File: src/rtl/out_display_if.sv
// Bus between the CPU `out` port and the seven-segment display block.
// master drives the binary value; slave returns BCD, status and display drive.
interface out_display_if #(
    parameter int DATA_WIDTH = 16,
    parameter int DIGITS     = 5
);
    logic [DATA_WIDTH-1:0] value;
    logic [4*DIGITS-1:0]   bcd;
    logic                  done;
    logic                  busy;
    logic [DIGITS-1:0]     an;
    logic [6:0]            seg;

    modport master (output value, input bcd, done, busy, an, seg);
    modport slave  (input value, output bcd, done, busy, an, seg);
endinterface

File: src/rtl/out_display.sv
// Binary-to-BCD (sequential double-dabble) converter feeding a multiplexed
// seven-segment scanner with leading-zero blanking.
module out_display #(
    parameter int DATA_WIDTH = 16,
    parameter int DIGITS     = 5,
    parameter int SCAN_DIV   = 1000
) (
    input  logic          clk,
    input  logic          rst_n,
    out_display_if.slave  disp
);
    localparam int BW    = 4 * DIGITS;
    localparam int CNT_W = (DATA_WIDTH > 1) ? $clog2(DATA_WIDTH) : 1;
    localparam int IDX_W = (DIGITS > 1) ? $clog2(DIGITS) : 1;
    localparam int PRE_W = (SCAN_DIV > 1) ? $clog2(SCAN_DIV) : 1;

    typedef enum logic [1:0] {IDLE, CONVERT, DONE} state_e;

    state_e                state_q, state_d;
    logic [DATA_WIDTH-1:0] last_value_q, last_value_d;
    logic [DATA_WIDTH-1:0] shift_q, shift_d;
    logic [BW-1:0]         work_q, work_d, adj;
    logic [BW-1:0]         bcd_q, bcd_d;
    logic [CNT_W-1:0]      cnt_q, cnt_d;
    logic                  done_q, done_d;

    logic [PRE_W-1:0]      pre_q, pre_d;
    logic [IDX_W-1:0]      idx_q, idx_d;
    logic [DIGITS-1:0]     an_q, an_d;
    logic [6:0]            seg_q, seg_d;
    logic [DIGITS-1:0]     blank;
    logic                  hi_zero;

    function automatic logic [6:0] enc(input logic [3:0] n);
        case (n)
            4'd0: enc = 7'h3F;
            4'd1: enc = 7'h06;
            4'd2: enc = 7'h5B;
            4'd3: enc = 7'h4F;
            4'd4: enc = 7'h66;
            4'd5: enc = 7'h6D;
            4'd6: enc = 7'h7D;
            4'd7: enc = 7'h07;
            4'd8: enc = 7'h7F;
            4'd9: enc = 7'h6F;
            default: enc = 7'h00;
        endcase
    endfunction

    // Add-3 correction is taken from the pre-shift work register.
    always_comb begin
        adj = work_q;
        for (int k = 0; k < DIGITS; k++)
            if (work_q[4*k +: 4] >= 4'd5) adj[4*k +: 4] = work_q[4*k +: 4] + 4'd3;
    end

    always_comb begin
        state_d      = state_q;
        last_value_d = last_value_q;
        shift_d      = shift_q;
        work_d       = work_q;
        cnt_d        = cnt_q;
        bcd_d        = bcd_q;
        done_d       = 1'b0;
        case (state_q)
            IDLE: begin
                if (disp.value != last_value_q) begin
                    last_value_d = disp.value;
                    shift_d      = disp.value;
                    work_d       = '0;
                    cnt_d        = '0;
                    state_d      = CONVERT;
                end
            end
            CONVERT: begin
                work_d  = {adj[BW-2:0], shift_q[DATA_WIDTH-1]};
                shift_d = shift_q << 1;
                cnt_d   = cnt_q + 1'b1;
                if (cnt_q == CNT_W'(DATA_WIDTH - 1)) state_d = DONE;
            end
            DONE: begin
                bcd_d   = work_q;
                done_d  = 1'b1;
                state_d = IDLE;
            end
            default: state_d = IDLE;
        endcase
    end

    // A digit is blank when it and every digit above it are zero; units never blank.
    always_comb begin
        blank   = '0;
        hi_zero = 1'b1;
        for (int k = DIGITS - 1; k >= 0; k--) begin
            hi_zero  = hi_zero && (bcd_q[4*k +: 4] == 4'd0);
            blank[k] = hi_zero && (k != 0);
        end
    end

    always_comb begin
        pre_d = pre_q + 1'b1;
        idx_d = idx_q;
        if (pre_q == PRE_W'(SCAN_DIV - 1)) begin
            pre_d = '0;
            idx_d = (idx_q == IDX_W'(DIGITS - 1)) ? '0 : idx_q + 1'b1;
        end
        an_d  = '0;
        seg_d = 7'h00;
        for (int k = 0; k < DIGITS; k++) begin
            if (idx_q == IDX_W'(k)) begin
                an_d[k] = 1'b1;
                seg_d   = blank[k] ? 7'h00 : enc(bcd_q[4*k +: 4]);
            end
        end
    end

    always_ff @(posedge clk or negedge rst_n) begin
        if (!rst_n) begin
            state_q      <= IDLE;
            last_value_q <= '0;
            shift_q      <= '0;
            work_q       <= '0;
            cnt_q        <= '0;
            bcd_q        <= '0;
            done_q       <= 1'b0;
            pre_q        <= '0;
            idx_q        <= '0;
            an_q         <= DIGITS'(1);
            seg_q        <= 7'h3F;
        end else begin
            state_q      <= state_d;
            last_value_q <= last_value_d;
            shift_q      <= shift_d;
            work_q       <= work_d;
            cnt_q        <= cnt_d;
            bcd_q        <= bcd_d;
            done_q       <= done_d;
            pre_q        <= pre_d;
            idx_q        <= idx_d;
            an_q         <= an_d;
            seg_q        <= seg_d;
        end
    end

    assign disp.bcd  = bcd_q;
    assign disp.done = done_q;
    assign disp.busy = (state_q != IDLE);
    assign disp.an   = an_q;
    assign disp.seg  = seg_q;
endmodule

File: src/flat_wrapper.sv
// flat-port wrapper written by rule: the top's interface ports become plain ports
module out_display_flat 
#(
    parameter int DATA_WIDTH = 16,
    parameter int DIGITS     = 5,
    parameter int SCAN_DIV   = 1000
)
  (clk, rst_n, disp_value, disp_bcd, disp_done, disp_busy, disp_an, disp_seg);
  out_display_if #(.DATA_WIDTH(DATA_WIDTH), .DIGITS(DIGITS)) disp_i ();
  input  logic clk;
  input  logic rst_n;
  input wire logic [$bits(disp_i.value)-1:0] disp_value;
  output wire logic [$bits(disp_i.bcd)-1:0] disp_bcd;
  output wire logic [$bits(disp_i.done)-1:0] disp_done;
  output wire logic [$bits(disp_i.busy)-1:0] disp_busy;
  output wire logic [$bits(disp_i.an)-1:0] disp_an;
  output wire logic [$bits(disp_i.seg)-1:0] disp_seg;
  assign disp_i.value = disp_value;
  assign disp_bcd = disp_i.bcd;
  assign disp_done = disp_i.done;
  assign disp_busy = disp_i.busy;
  assign disp_an = disp_i.an;
  assign disp_seg = disp_i.seg;
  out_display #(.DATA_WIDTH(DATA_WIDTH), .DIGITS(DIGITS), .SCAN_DIV(SCAN_DIV)) u_core (.clk(clk), .rst_n(rst_n), .disp(disp_i));
endmodule
File: config.mk
export PLATFORM = asap7
export DESIGN_NAME = out_display_flat
export DESIGN_NICKNAME = d
export VERILOG_FILES = /design/src/rtl/out_display_if.sv /design/src/rtl/out_display.sv /design/src/flat_wrapper.sv
export SDC_FILE = /design/constraint.sdc
export NUM_CORES = 1
export LEC_CHECK = 0
export BUFFER_PORTS_ARGS = -buffer_cell BUFx2_ASAP7_75t_R
export CELL_PAD_IN_SITES_DETAIL_PLACEMENT = 1
export CELL_PAD_IN_SITES_GLOBAL_PLACEMENT = 2
export CORE_ASPECT_RATIO = 1.4
export CORE_UTILIZATION = 42
export CORNER = BC
export CTS_CLUSTER_SIZE = 14
export DETAILED_ROUTE_END_ITERATION = 10
export GPL_TIMING_DRIVEN = 0
export PLACE_DENSITY = 0.94
export SLEW_MARGIN = 20
export SYNTH_ARGS = -nofsm -noshare
export SYNTH_HDL_FRONTEND = slang
export SYNTH_SLANG_ARGS = --single-unit
File: constraint.sdc
# times in ps, capacitances in fF
create_clock -name clk -period 295 [get_ports clk]
set_input_delay 88.5 -clock clk [delete_from_list [all_inputs] [get_ports clk]]
set_output_delay 88.5 -clock clk [all_outputs]
set_load 2 [all_outputs]
File: asap7_excerpts/config.mk
# From asap7/config.mk (excerpt)
# A value set with ?= is a default, which the design's own settings replace.
export DONT_USE_CELLS          = *x1p*_ASAP7* *xp*_ASAP7*
export DONT_USE_CELLS          += SDF* ICG*
export IO_PLACER_H             ?= M4
export IO_PLACER_V             ?= M5
export PLACE_DENSITY ?= 0.60
export MIN_ROUTING_LAYER       ?= M2
export MIN_CLK_ROUTING_LAYER   ?= M4
export MAX_ROUTING_LAYER       ?= M7
File: asap7_excerpts/tech.lef
# From asap7/lef/asap7_tech_1x_201209.lef (excerpt)
LAYER M1
  TYPE ROUTING ;
  DIRECTION VERTICAL ;
  PITCH 0.036 ;
  WIDTH 0.018 ;
END M1
LAYER M2
  TYPE ROUTING ;
  DIRECTION HORIZONTAL ;
  WIDTH 0.018 ;
  PITCH 0.045 0.036 ;
END M2
LAYER M3
  TYPE ROUTING ;
  DIRECTION VERTICAL ;
  PITCH 0.036 ;
  WIDTH 0.018 ;
END M3
LAYER M4
  TYPE ROUTING ;
  DIRECTION HORIZONTAL ;
  PITCH 0.048 ;
  WIDTH 0.024 ;
END M4
LAYER M5
  TYPE ROUTING ;
  DIRECTION VERTICAL ;
  PITCH 0.048 ;
  WIDTH 0.024 ;
END M5
LAYER M6
  TYPE ROUTING ;
  DIRECTION HORIZONTAL ;
  PITCH 0.064 ;
  WIDTH 0.032 ;
END M6
LAYER M7
  TYPE ROUTING ;
  DIRECTION VERTICAL ;
  PITCH 0.064 ;
  WIDTH 0.032 ;
  TYPE ROUTING ;
  DIRECTION VERTICAL ;
END M7
# From asap7/lef/asap7sc7p5t_28_R_1x_220121a.lef (excerpt)
SITE asap7sc7p5t
  CLASS CORE ;
  SIZE 0.054 BY 0.270 ;
END asap7sc7p5t
File: asap7_excerpts/setRC.tcl
# From asap7/setRC.tcl (excerpt)
# Resistance in kohm and capacitance in fF, per um of wire. Final timing uses extracted values instead.
set_layer_rc -layer M2 -resistance 4.62311E-02 -capacitance 1.84542E-01
set_layer_rc -layer M3 -resistance 3.63251E-02 -capacitance 1.53955E-01
set_layer_rc -layer M4 -resistance 2.03083E-02 -capacitance 1.89434E-01
set_layer_rc -layer M5 -resistance 1.93005E-02 -capacitance 1.71593E-01
set_layer_rc -layer M6 -resistance 1.18619E-02 -capacitance 1.76146E-01
set_layer_rc -layer M7 -resistance 1.25311E-02 -capacitance 1.47030E-01
set_wire_rc -signal -resistance 3.23151E-02 -capacitance 1.73323E-01
set_wire_rc -clock -resistance 5.13971E-02 -capacitance 1.44549E-01
File: asap7_excerpts/cells.lib
/* Parts of the Liberty data used for synthesis and timing (excerpt, values as in the source). It
   holds, for a selection of cell families, the type with the most instances after synthesis. Some
   cells of the worst setup path after layout are included. Some of that path's arcs have their
   delay table, with only the index points near the path's slews and loads. Further tables are
   examples, with their first few index points only. Units and nominal conditions, the same in each
   file, are given once. Everything else is left out. */
/* asap7/lib/NLDM/asap7sc7p5t_INVBUF_RVT_FF_nldm_220122.lib.gz */
library (asap7sc7p5t_INVBUF_RVT_FF_nldm_211120) {
  delay_model : table_lookup;
  capacitive_load_unit (1,ff);
  leakage_power_unit : "1pW";
  time_unit : "1ps";
  voltage_unit : "1V";
  nom_temperature : 0;
  nom_voltage : 0.77;
  operating_conditions (PVT_0P77V_0C) {
    process : 1;
    temperature : 0;
    voltage : 0.77;
  }
  lu_table_template (delay_template_7x7_x1) {
    variable_1 : input_net_transition;
    variable_2 : total_output_net_capacitance;
  }
  cell (BUFx2_ASAP7_75t_R) {
    area : 0.0729;
    leakage_power () {
      value : 86.9786;
    }
    pin (Y) {
      direction : output;
      function : "A";
      max_capacitance : 92.16;
      timing () {
        related_pin : "A";
        timing_sense : positive_unate;
        timing_type : combinational;
        cell_rise (delay_template_7x7_x1) {
          index_1 ("10, 20");
          index_2 ("1.44, 2.88, 5.76");
          values ( \
            "14.375, 16.6819, 20.7855", \
            "17.1077, 19.4002, 23.4934" \
          );
        }
      }
    }
    pin (A) {
      direction : input;
      capacitance : 0.577042;
    }
  }
  cell (INVx1_ASAP7_75t_R) {
    area : 0.04374;
    leakage_power () {
      value : 32.6162;
    }
    pin (Y) {
      direction : output;
      function : "!A";
      max_capacitance : 46.08;
      timing () {
        related_pin : "A";
        timing_sense : negative_unate;
        timing_type : combinational;
        cell_rise (delay_template_7x7_x1) {
          index_1 ("5, 10, 20");
          index_2 ("1.44, 2.88");
          values ( \
            "7.10554, 10.9386", \
            "8.77241, 12.5882", \
            "11.5546, 16.0743" \
          );
        }
      }
    }
    pin (A) {
      direction : input;
      capacitance : 0.683716;
    }
  }
}
/* asap7/lib/NLDM/asap7sc7p5t_OA_RVT_FF_nldm_211120.lib.gz */
library (asap7sc7p5t_OA_RVT_FF_nldm_211120) {
  power_lut_template (power_template_7x7_x1) {
    variable_1 : input_transition_time;
    variable_2 : total_output_net_capacitance;
  }
  cell (OA21x2_ASAP7_75t_R) {
    area : 0.10206;
    leakage_power () {
      value : 118.393;
    }
    pin (Y) {
      direction : output;
      function : "(A1 * B) + (A2 * B)";
      max_capacitance : 92.16;
      internal_power () {
        related_pin : "B";
        when : "(!A1 * A2)";
        rise_power (power_template_7x7_x1) {
          index_1 ("5, 10, 20");
          index_2 ("1.44, 2.88, 5.76");
          values ( \
            "0.2211, 0.231332, 0.242734", \
            "0.215092, 0.224645, 0.236653", \
            "0.210249, 0.217085, 0.221296" \
          );
        }
      }
    }
    pin (A1) {
      direction : input;
      capacitance : 0.618357;
    }
    pin (A2) {
      direction : input;
      capacitance : 0.64849;
    }
    pin (B) {
      direction : input;
      capacitance : 0.636321;
    }
  }
}
/* asap7/lib/NLDM/asap7sc7p5t_SIMPLE_RVT_FF_nldm_211120.lib.gz */
library (asap7sc7p5t_SIMPLE_RVT_FF_nldm_250407) {
  lu_table_template (delay_template_7x7) {
    variable_1 : input_net_transition;
    variable_2 : total_output_net_capacitance;
  }
  cell (AND2x2_ASAP7_75t_R) {
    area : 0.08748;
    pin (Y) {
      direction : output;
      function : "(A * B)";
      max_capacitance : 92.16;
      timing () {
        related_pin : "A";
        timing_sense : positive_unate;
        timing_type : combinational;
        cell_fall (delay_template_7x7) {
          index_1 ("40, 80, 160");
          index_2 ("2.88, 5.76");
          values ( \
            "27.4386, 31.3662", \
            "35.0937, 39.1746", \
            "46.1448, 50.5439" \
          );
        }
      }
    }
    pin (A) {
      direction : input;
      capacitance : 0.565527;
    }
    pin (B) {
      direction : input;
      capacitance : 0.577011;
    }
  }
  cell (NAND2x1_ASAP7_75t_R) {
    area : 0.08748;
    cell_leakage_power : 73.0228;
    leakage_power () {
      value : 73.0228;
    }
    pin (Y) {
      direction : output;
      function : "(!A) + (!B)";
      max_capacitance : 46.08;
    }
    pin (A) {
      direction : input;
      capacitance : 1.07898;
    }
    pin (B) {
      direction : input;
      capacitance : 1.08055;
    }
  }
}
/* asap7/lib/NLDM/asap7sc7p5t_SEQ_RVT_FF_nldm_220123.lib */
library (asap7sc7p5t_SEQ_RVT_FF_nldm_220123) {
  lu_table_template (delay_template_7x7) {
    variable_1 : input_net_transition;
    variable_2 : total_output_net_capacitance;
  }
  power_lut_template (passive_power_template_7x1) {
    variable_1 : input_transition_time;
  }
  cell (DFFASRHQNx1_ASAP7_75t_R) {
    area : 0.37908;
    leakage_power () {
      value : 190.671;
    }
    pin (QN) {
      direction : output;
      function : "IQN";
      max_capacitance : 46.08;
      timing () {
        related_pin : "CLK";
        timing_sense : non_unate;
        timing_type : rising_edge;
        cell_fall (delay_template_7x7) {
          index_1 ("20, 40, 80");
          index_2 ("5.76, 11.52, 23.04");
          values ( \
            "60.73, 76.2625, 103.966", \
            "64.8754, 80.4174, 108.155", \
            "70.3828, 85.9414, 113.695" \
          );
        }
      }
    }
    pin (CLK) {
      direction : input;
      capacitance : 0.503152;
      internal_power () {
        when : "(!D * !RESETN * !SETN * !QN)";
        rise_power (passive_power_template_7x1) {
          index_1 ("5, 10");
          values ( \
            "0.3345, 0.32966" \
          );
        }
      }
    }
    pin (D) {
      direction : input;
      capacitance : 0.623429;
    }
    pin (RESETN) {
      direction : input;
      capacitance : 0.802909;
    }
    pin (SETN) {
      direction : input;
      capacitance : 1.16446;
    }
    ff (IQN,IQNN) {
      clear : "!SETN";
      clocked_on : "CLK";
      next_state : "!D";
      preset : "!RESETN";
    }
  }
}
# Use of the excerpt's cells after synthesis
# synth_cells_by_type
cell_type	count	total_area_um2
DFFASRHQNx1	104	39.424
INVx1	70	3.062
BUFx2	55	4.010
NAND2x1	52	4.549
OA21x2	49	5.001
AND2x2	9	0.787
types not in the excerpt (30)	293	33.607
total	632	90.440

# Slew, load and delay along the final worst setup path
# Extracted parasitics: loads include the wires, and delays are computed at the effective capacitance, not at the whole load.
# layout_path_start
path_type	register to output
launch_clk_at_ps	49.6
# layout_path_arcs
cell_type	arc	edges	wire_delay_in_ps	in_slew_ps	fanout	output_load_fF	cell_delay_ps
DFFASRHQNx1	CLK to QN	rise to fall	0.0	22.4	8	6.88	63.4
AND2x2	A to Y	fall to fall	0.8	48.4	8	5.52	32.1
INVx1	A to Y	fall to rise	0.8	19.3	2	1.48	11.4
BUFx2	A to Y	rise to rise	0.1	13.9	1	2.32	16.7
# layout_path_end
arrival_ps	175.3
t_required_ps	206.5
slack_ps	31.2

==> summary.txt <==
Setup path
  – Worst setup EP type: primary output
  – CP Max Fanout: 8
  – Worst path buffer plus inverter count: 2
  – Worst Path Arrival: 175 ps
  – Slowest-stage cell, CP: DFFASRHQNx1
  – Worst path top cell family by delay: flip-flops
  – R2R cell count: 8
  – CP cell instances: AND2x2 > INVx1 > BUFx2
  – Worst EP required: 207 ps
  – Max stage delay on crit path: 63 ps
  – Worst path depth: 3
  – CP startpoint kind: register
  – R2r setup slk: 52 ps
  – Reg2Reg Launch Point: u_core.last_value_q[2]
  – CP Class: register to primary output
  – Reg-to-reg endpoint: u_core.shift_q[15]

Global route
  – Pin count of the biggest net entering global routing: 47
  – First-pass GRT wire length: 3052 microns
  – Number of global-route vias before repair: 6196
  – Total gr overflow: 0
  – GRT Util Overall: 0.08482

Floorplanning
  – Top-Level Pins: 52
  – # rows: 64
  – Initial Util: 0.4232
  – CORE AREA: 213.7 sq um
  – Full die area: 278.8 sq um
  – Die height: 19.36 microns
  – Die X: 14.40 microns

Layout
  – Antenna cells: 0
  – Most common cell after layout, fill and taps aside: BUFx2
  – Layout Nets: 817
  – Ratio of cells with drive above 1 in the final layout: 0.3458
  – Area Growth Syn to Fin: 15.77%
  – Commonest cells after routing, fill and taps aside: BUFx2 (108), DFFASRHQNx1 (104), TIEHIx1 (104)

Outcome
  – Status: finished, final reports clean

Logic synthesis
  – Sequential cell area fraction in the yosys report: 0.4359
  – Syn Area/Cell: 0.1431 sq um
  – Asr flop ratio synth: 1.000
  – Yosys warnings: 1
  – Synthesized area: 90.44 sq um
  – Cell count after synthesis: 632
  – Dominant synthesized flop cell: DFFASRHQNx1
  – Seq cells post-synth: 104
  – Yosys cell types: 36

Route
  – Routed len/inst: 2.038 microns
  – Uppermost layer routed: M5
  – DRT iter0 DRCs: 209
  – WL M2: 638 microns
  – Routed via count: 6260
  – Routed WL: 1899 microns
  – Via-per-instance ratio: 6.717
  – Initial DRT Pass Iterations: 4
  – M4 routed WL: 92 microns
  – DRC viols: 0
  – WL M3: 1138 microns
  – Antenna viol nets, final: 0

Min path
  – Worst hold path class: register to register
  – Worst Hold Endpoint: u_core.shift_q[11]
  – Worst Hold Launch: u_core.shift_q[11]
  – Min-Delay Path Depth: 1

STA
  – Setup TNS: 0 ps
  – Final setup viols: 0
  – Final setup margin: 31.23 ps
  – Minimum clock period: 263.8 ps
  – Slew headroom: 0.7512
  – Final period util: 0.8941
  – Fmax: 3791 MHz
  – Skew final: 4.285 ps
  – Worst slew pin tran: 79.63 ps
  – RSZ-0062 raised after global routing: no
  – Final hold vios: 0
  – Pins Over Slew Limit: 0

Placement
  – Post-DP HPWL: 1489 microns
  – # port buffers: 51
  – GPL Wtd Cong: 0.5322
  – Pre-CTS setup slack: 2.694 ps

Clock network
  – PostCTS Resize Cnt: 0
  – CTS Buf Count: 9
  – Clock sinks: 104
  – Clock-pin slew on the worst setup and hold paths: 23 ps
  – Hold Buf Count CTS: 0
  – CTS tree: built
  – Clock buffer depth: 2
  – Setup bufs post-CTS: 0
  – H-Tree Depth: 3
  – Clock root cell: BUFx4
  – Worst-Skew Late Latency: 51 ps

Job
  – Max_cap viols: 0

Power and ir drop
  – Leak: 0.05339 uW
  – Maximum VDD drop: 0.005322 V
  – Pwr Density: 27010 mW/mm^2
==> logic make-up (layout without fill, tap and decap cells) <==
family	count (synthesis)	count (layout)	share of synthesized area
xor+xnor	33	33	0.05916
other cells	1	104	0.0004836
compound gates	214	214	0.2679
fa+ha+maj	4	4	0.005804
flops	104	104	0.4359
buf+inv	131	200	0.08625
simple gates	145	145	0.1444
==> registers in the layout, summed over array words and instances (netlist names) <==
name and flops:
u_core.disp.bcd 20, u_core.work_q 20, u_core.last_value_q 16, u_core.shift_q 16
u_core.pre_q 10, u_core.disp.seg 7, u_core.disp.an 5, u_core.cnt_q 4
u_core.idx_q 3, u_core.state_q 2, u_core.disp.done 1
==> synthesized netlist by cell type, types with 12 or more instances <==
cell	instances	area [sq um]
OAI21x1	14	1.633
AND3x1	18	1.575
AOI22x1	19	2.770
DFFASRHQNx1	104	39.42
NAND2x1	52	4.549
OA211x2	47	5.482
AO21x1	48	4.199
BUFx2	55	4.010
OR3x1	35	3.062
INVx1	70	3.062
XNOR2x2	21	3.368
OA21x2	49	5.001
OR4x1	12	1.225
==> worst reg2reg max path, stage delays in order (launching register included) <==
cell and delay, ps:
DFFASRHQNx1 51, XNOR2x1 23, OR4x1 27, OR5x1 32, BUFx3 20, OR3x1 27
BUFx6f 17, BUFx12f 18, AOI22x1 15
==> metal layers <==
metal,global-route usage,vias to the layer above
M6,0,0
M2,0.1573,3605
M1,-,2406
M3,0.2116,213
M4,0.01764,36
M5,0.01840,0
M7,0,-
==> per-stage QoR <==
step	cells	utilization	cell area [sq um]	power [uW]	hold slack, ps
after global routing	932	0.4900	104.7	2928	36.78
after detailed placement	916	0.4823	103.1	2549	37.89
final	932	0.4900	104.7	2828	38.05
after global placement	914	0.4792	102.4	2511	37.57
after CTS	932	0.4900	104.7	2836	38.01
after floorplan	735	-	94.95	2297	36.47
==> worst max path at each step <==
stage	from	end	slack, ps
after global routing	u_core.state_q[1]	disp_busy	23
final	u_core.state_q[1]	disp_busy	31
after floorplan	disp_value[11]	u_core.shift_q[10]	36
after detailed placement	disp_value[2]	u_core.shift_q[12]	3
after CTS	u_core.state_q[1]	disp_busy	31
after global placement	disp_value[2]	u_core.shift_q[11]	3
==> power breakdown <==
group          internal (uW)  switching (uW)  leakage, uW
logic                    855             801       0.0405
registers                746             131       0.0116
clock network            120             174      0.00123
total                   1720            1110       0.0534
==> layout make-up <==
cell class / instances / area, sq um
fillers: 1442 / 109.0
multi-input cells: 396 / 43.17
flip-flops and latches: 104 / 39.42
plain buffers: 60 / 4.680
tie cells: 104 / 4.549
repair buffers: 53 / 4.374
well taps: 128 / 3.732
inverters: 71 / 3.120
clock buffers: 14 / 1.487
clock inverters: 2 / 0.1604
Power figures use the tool's default switching activity.
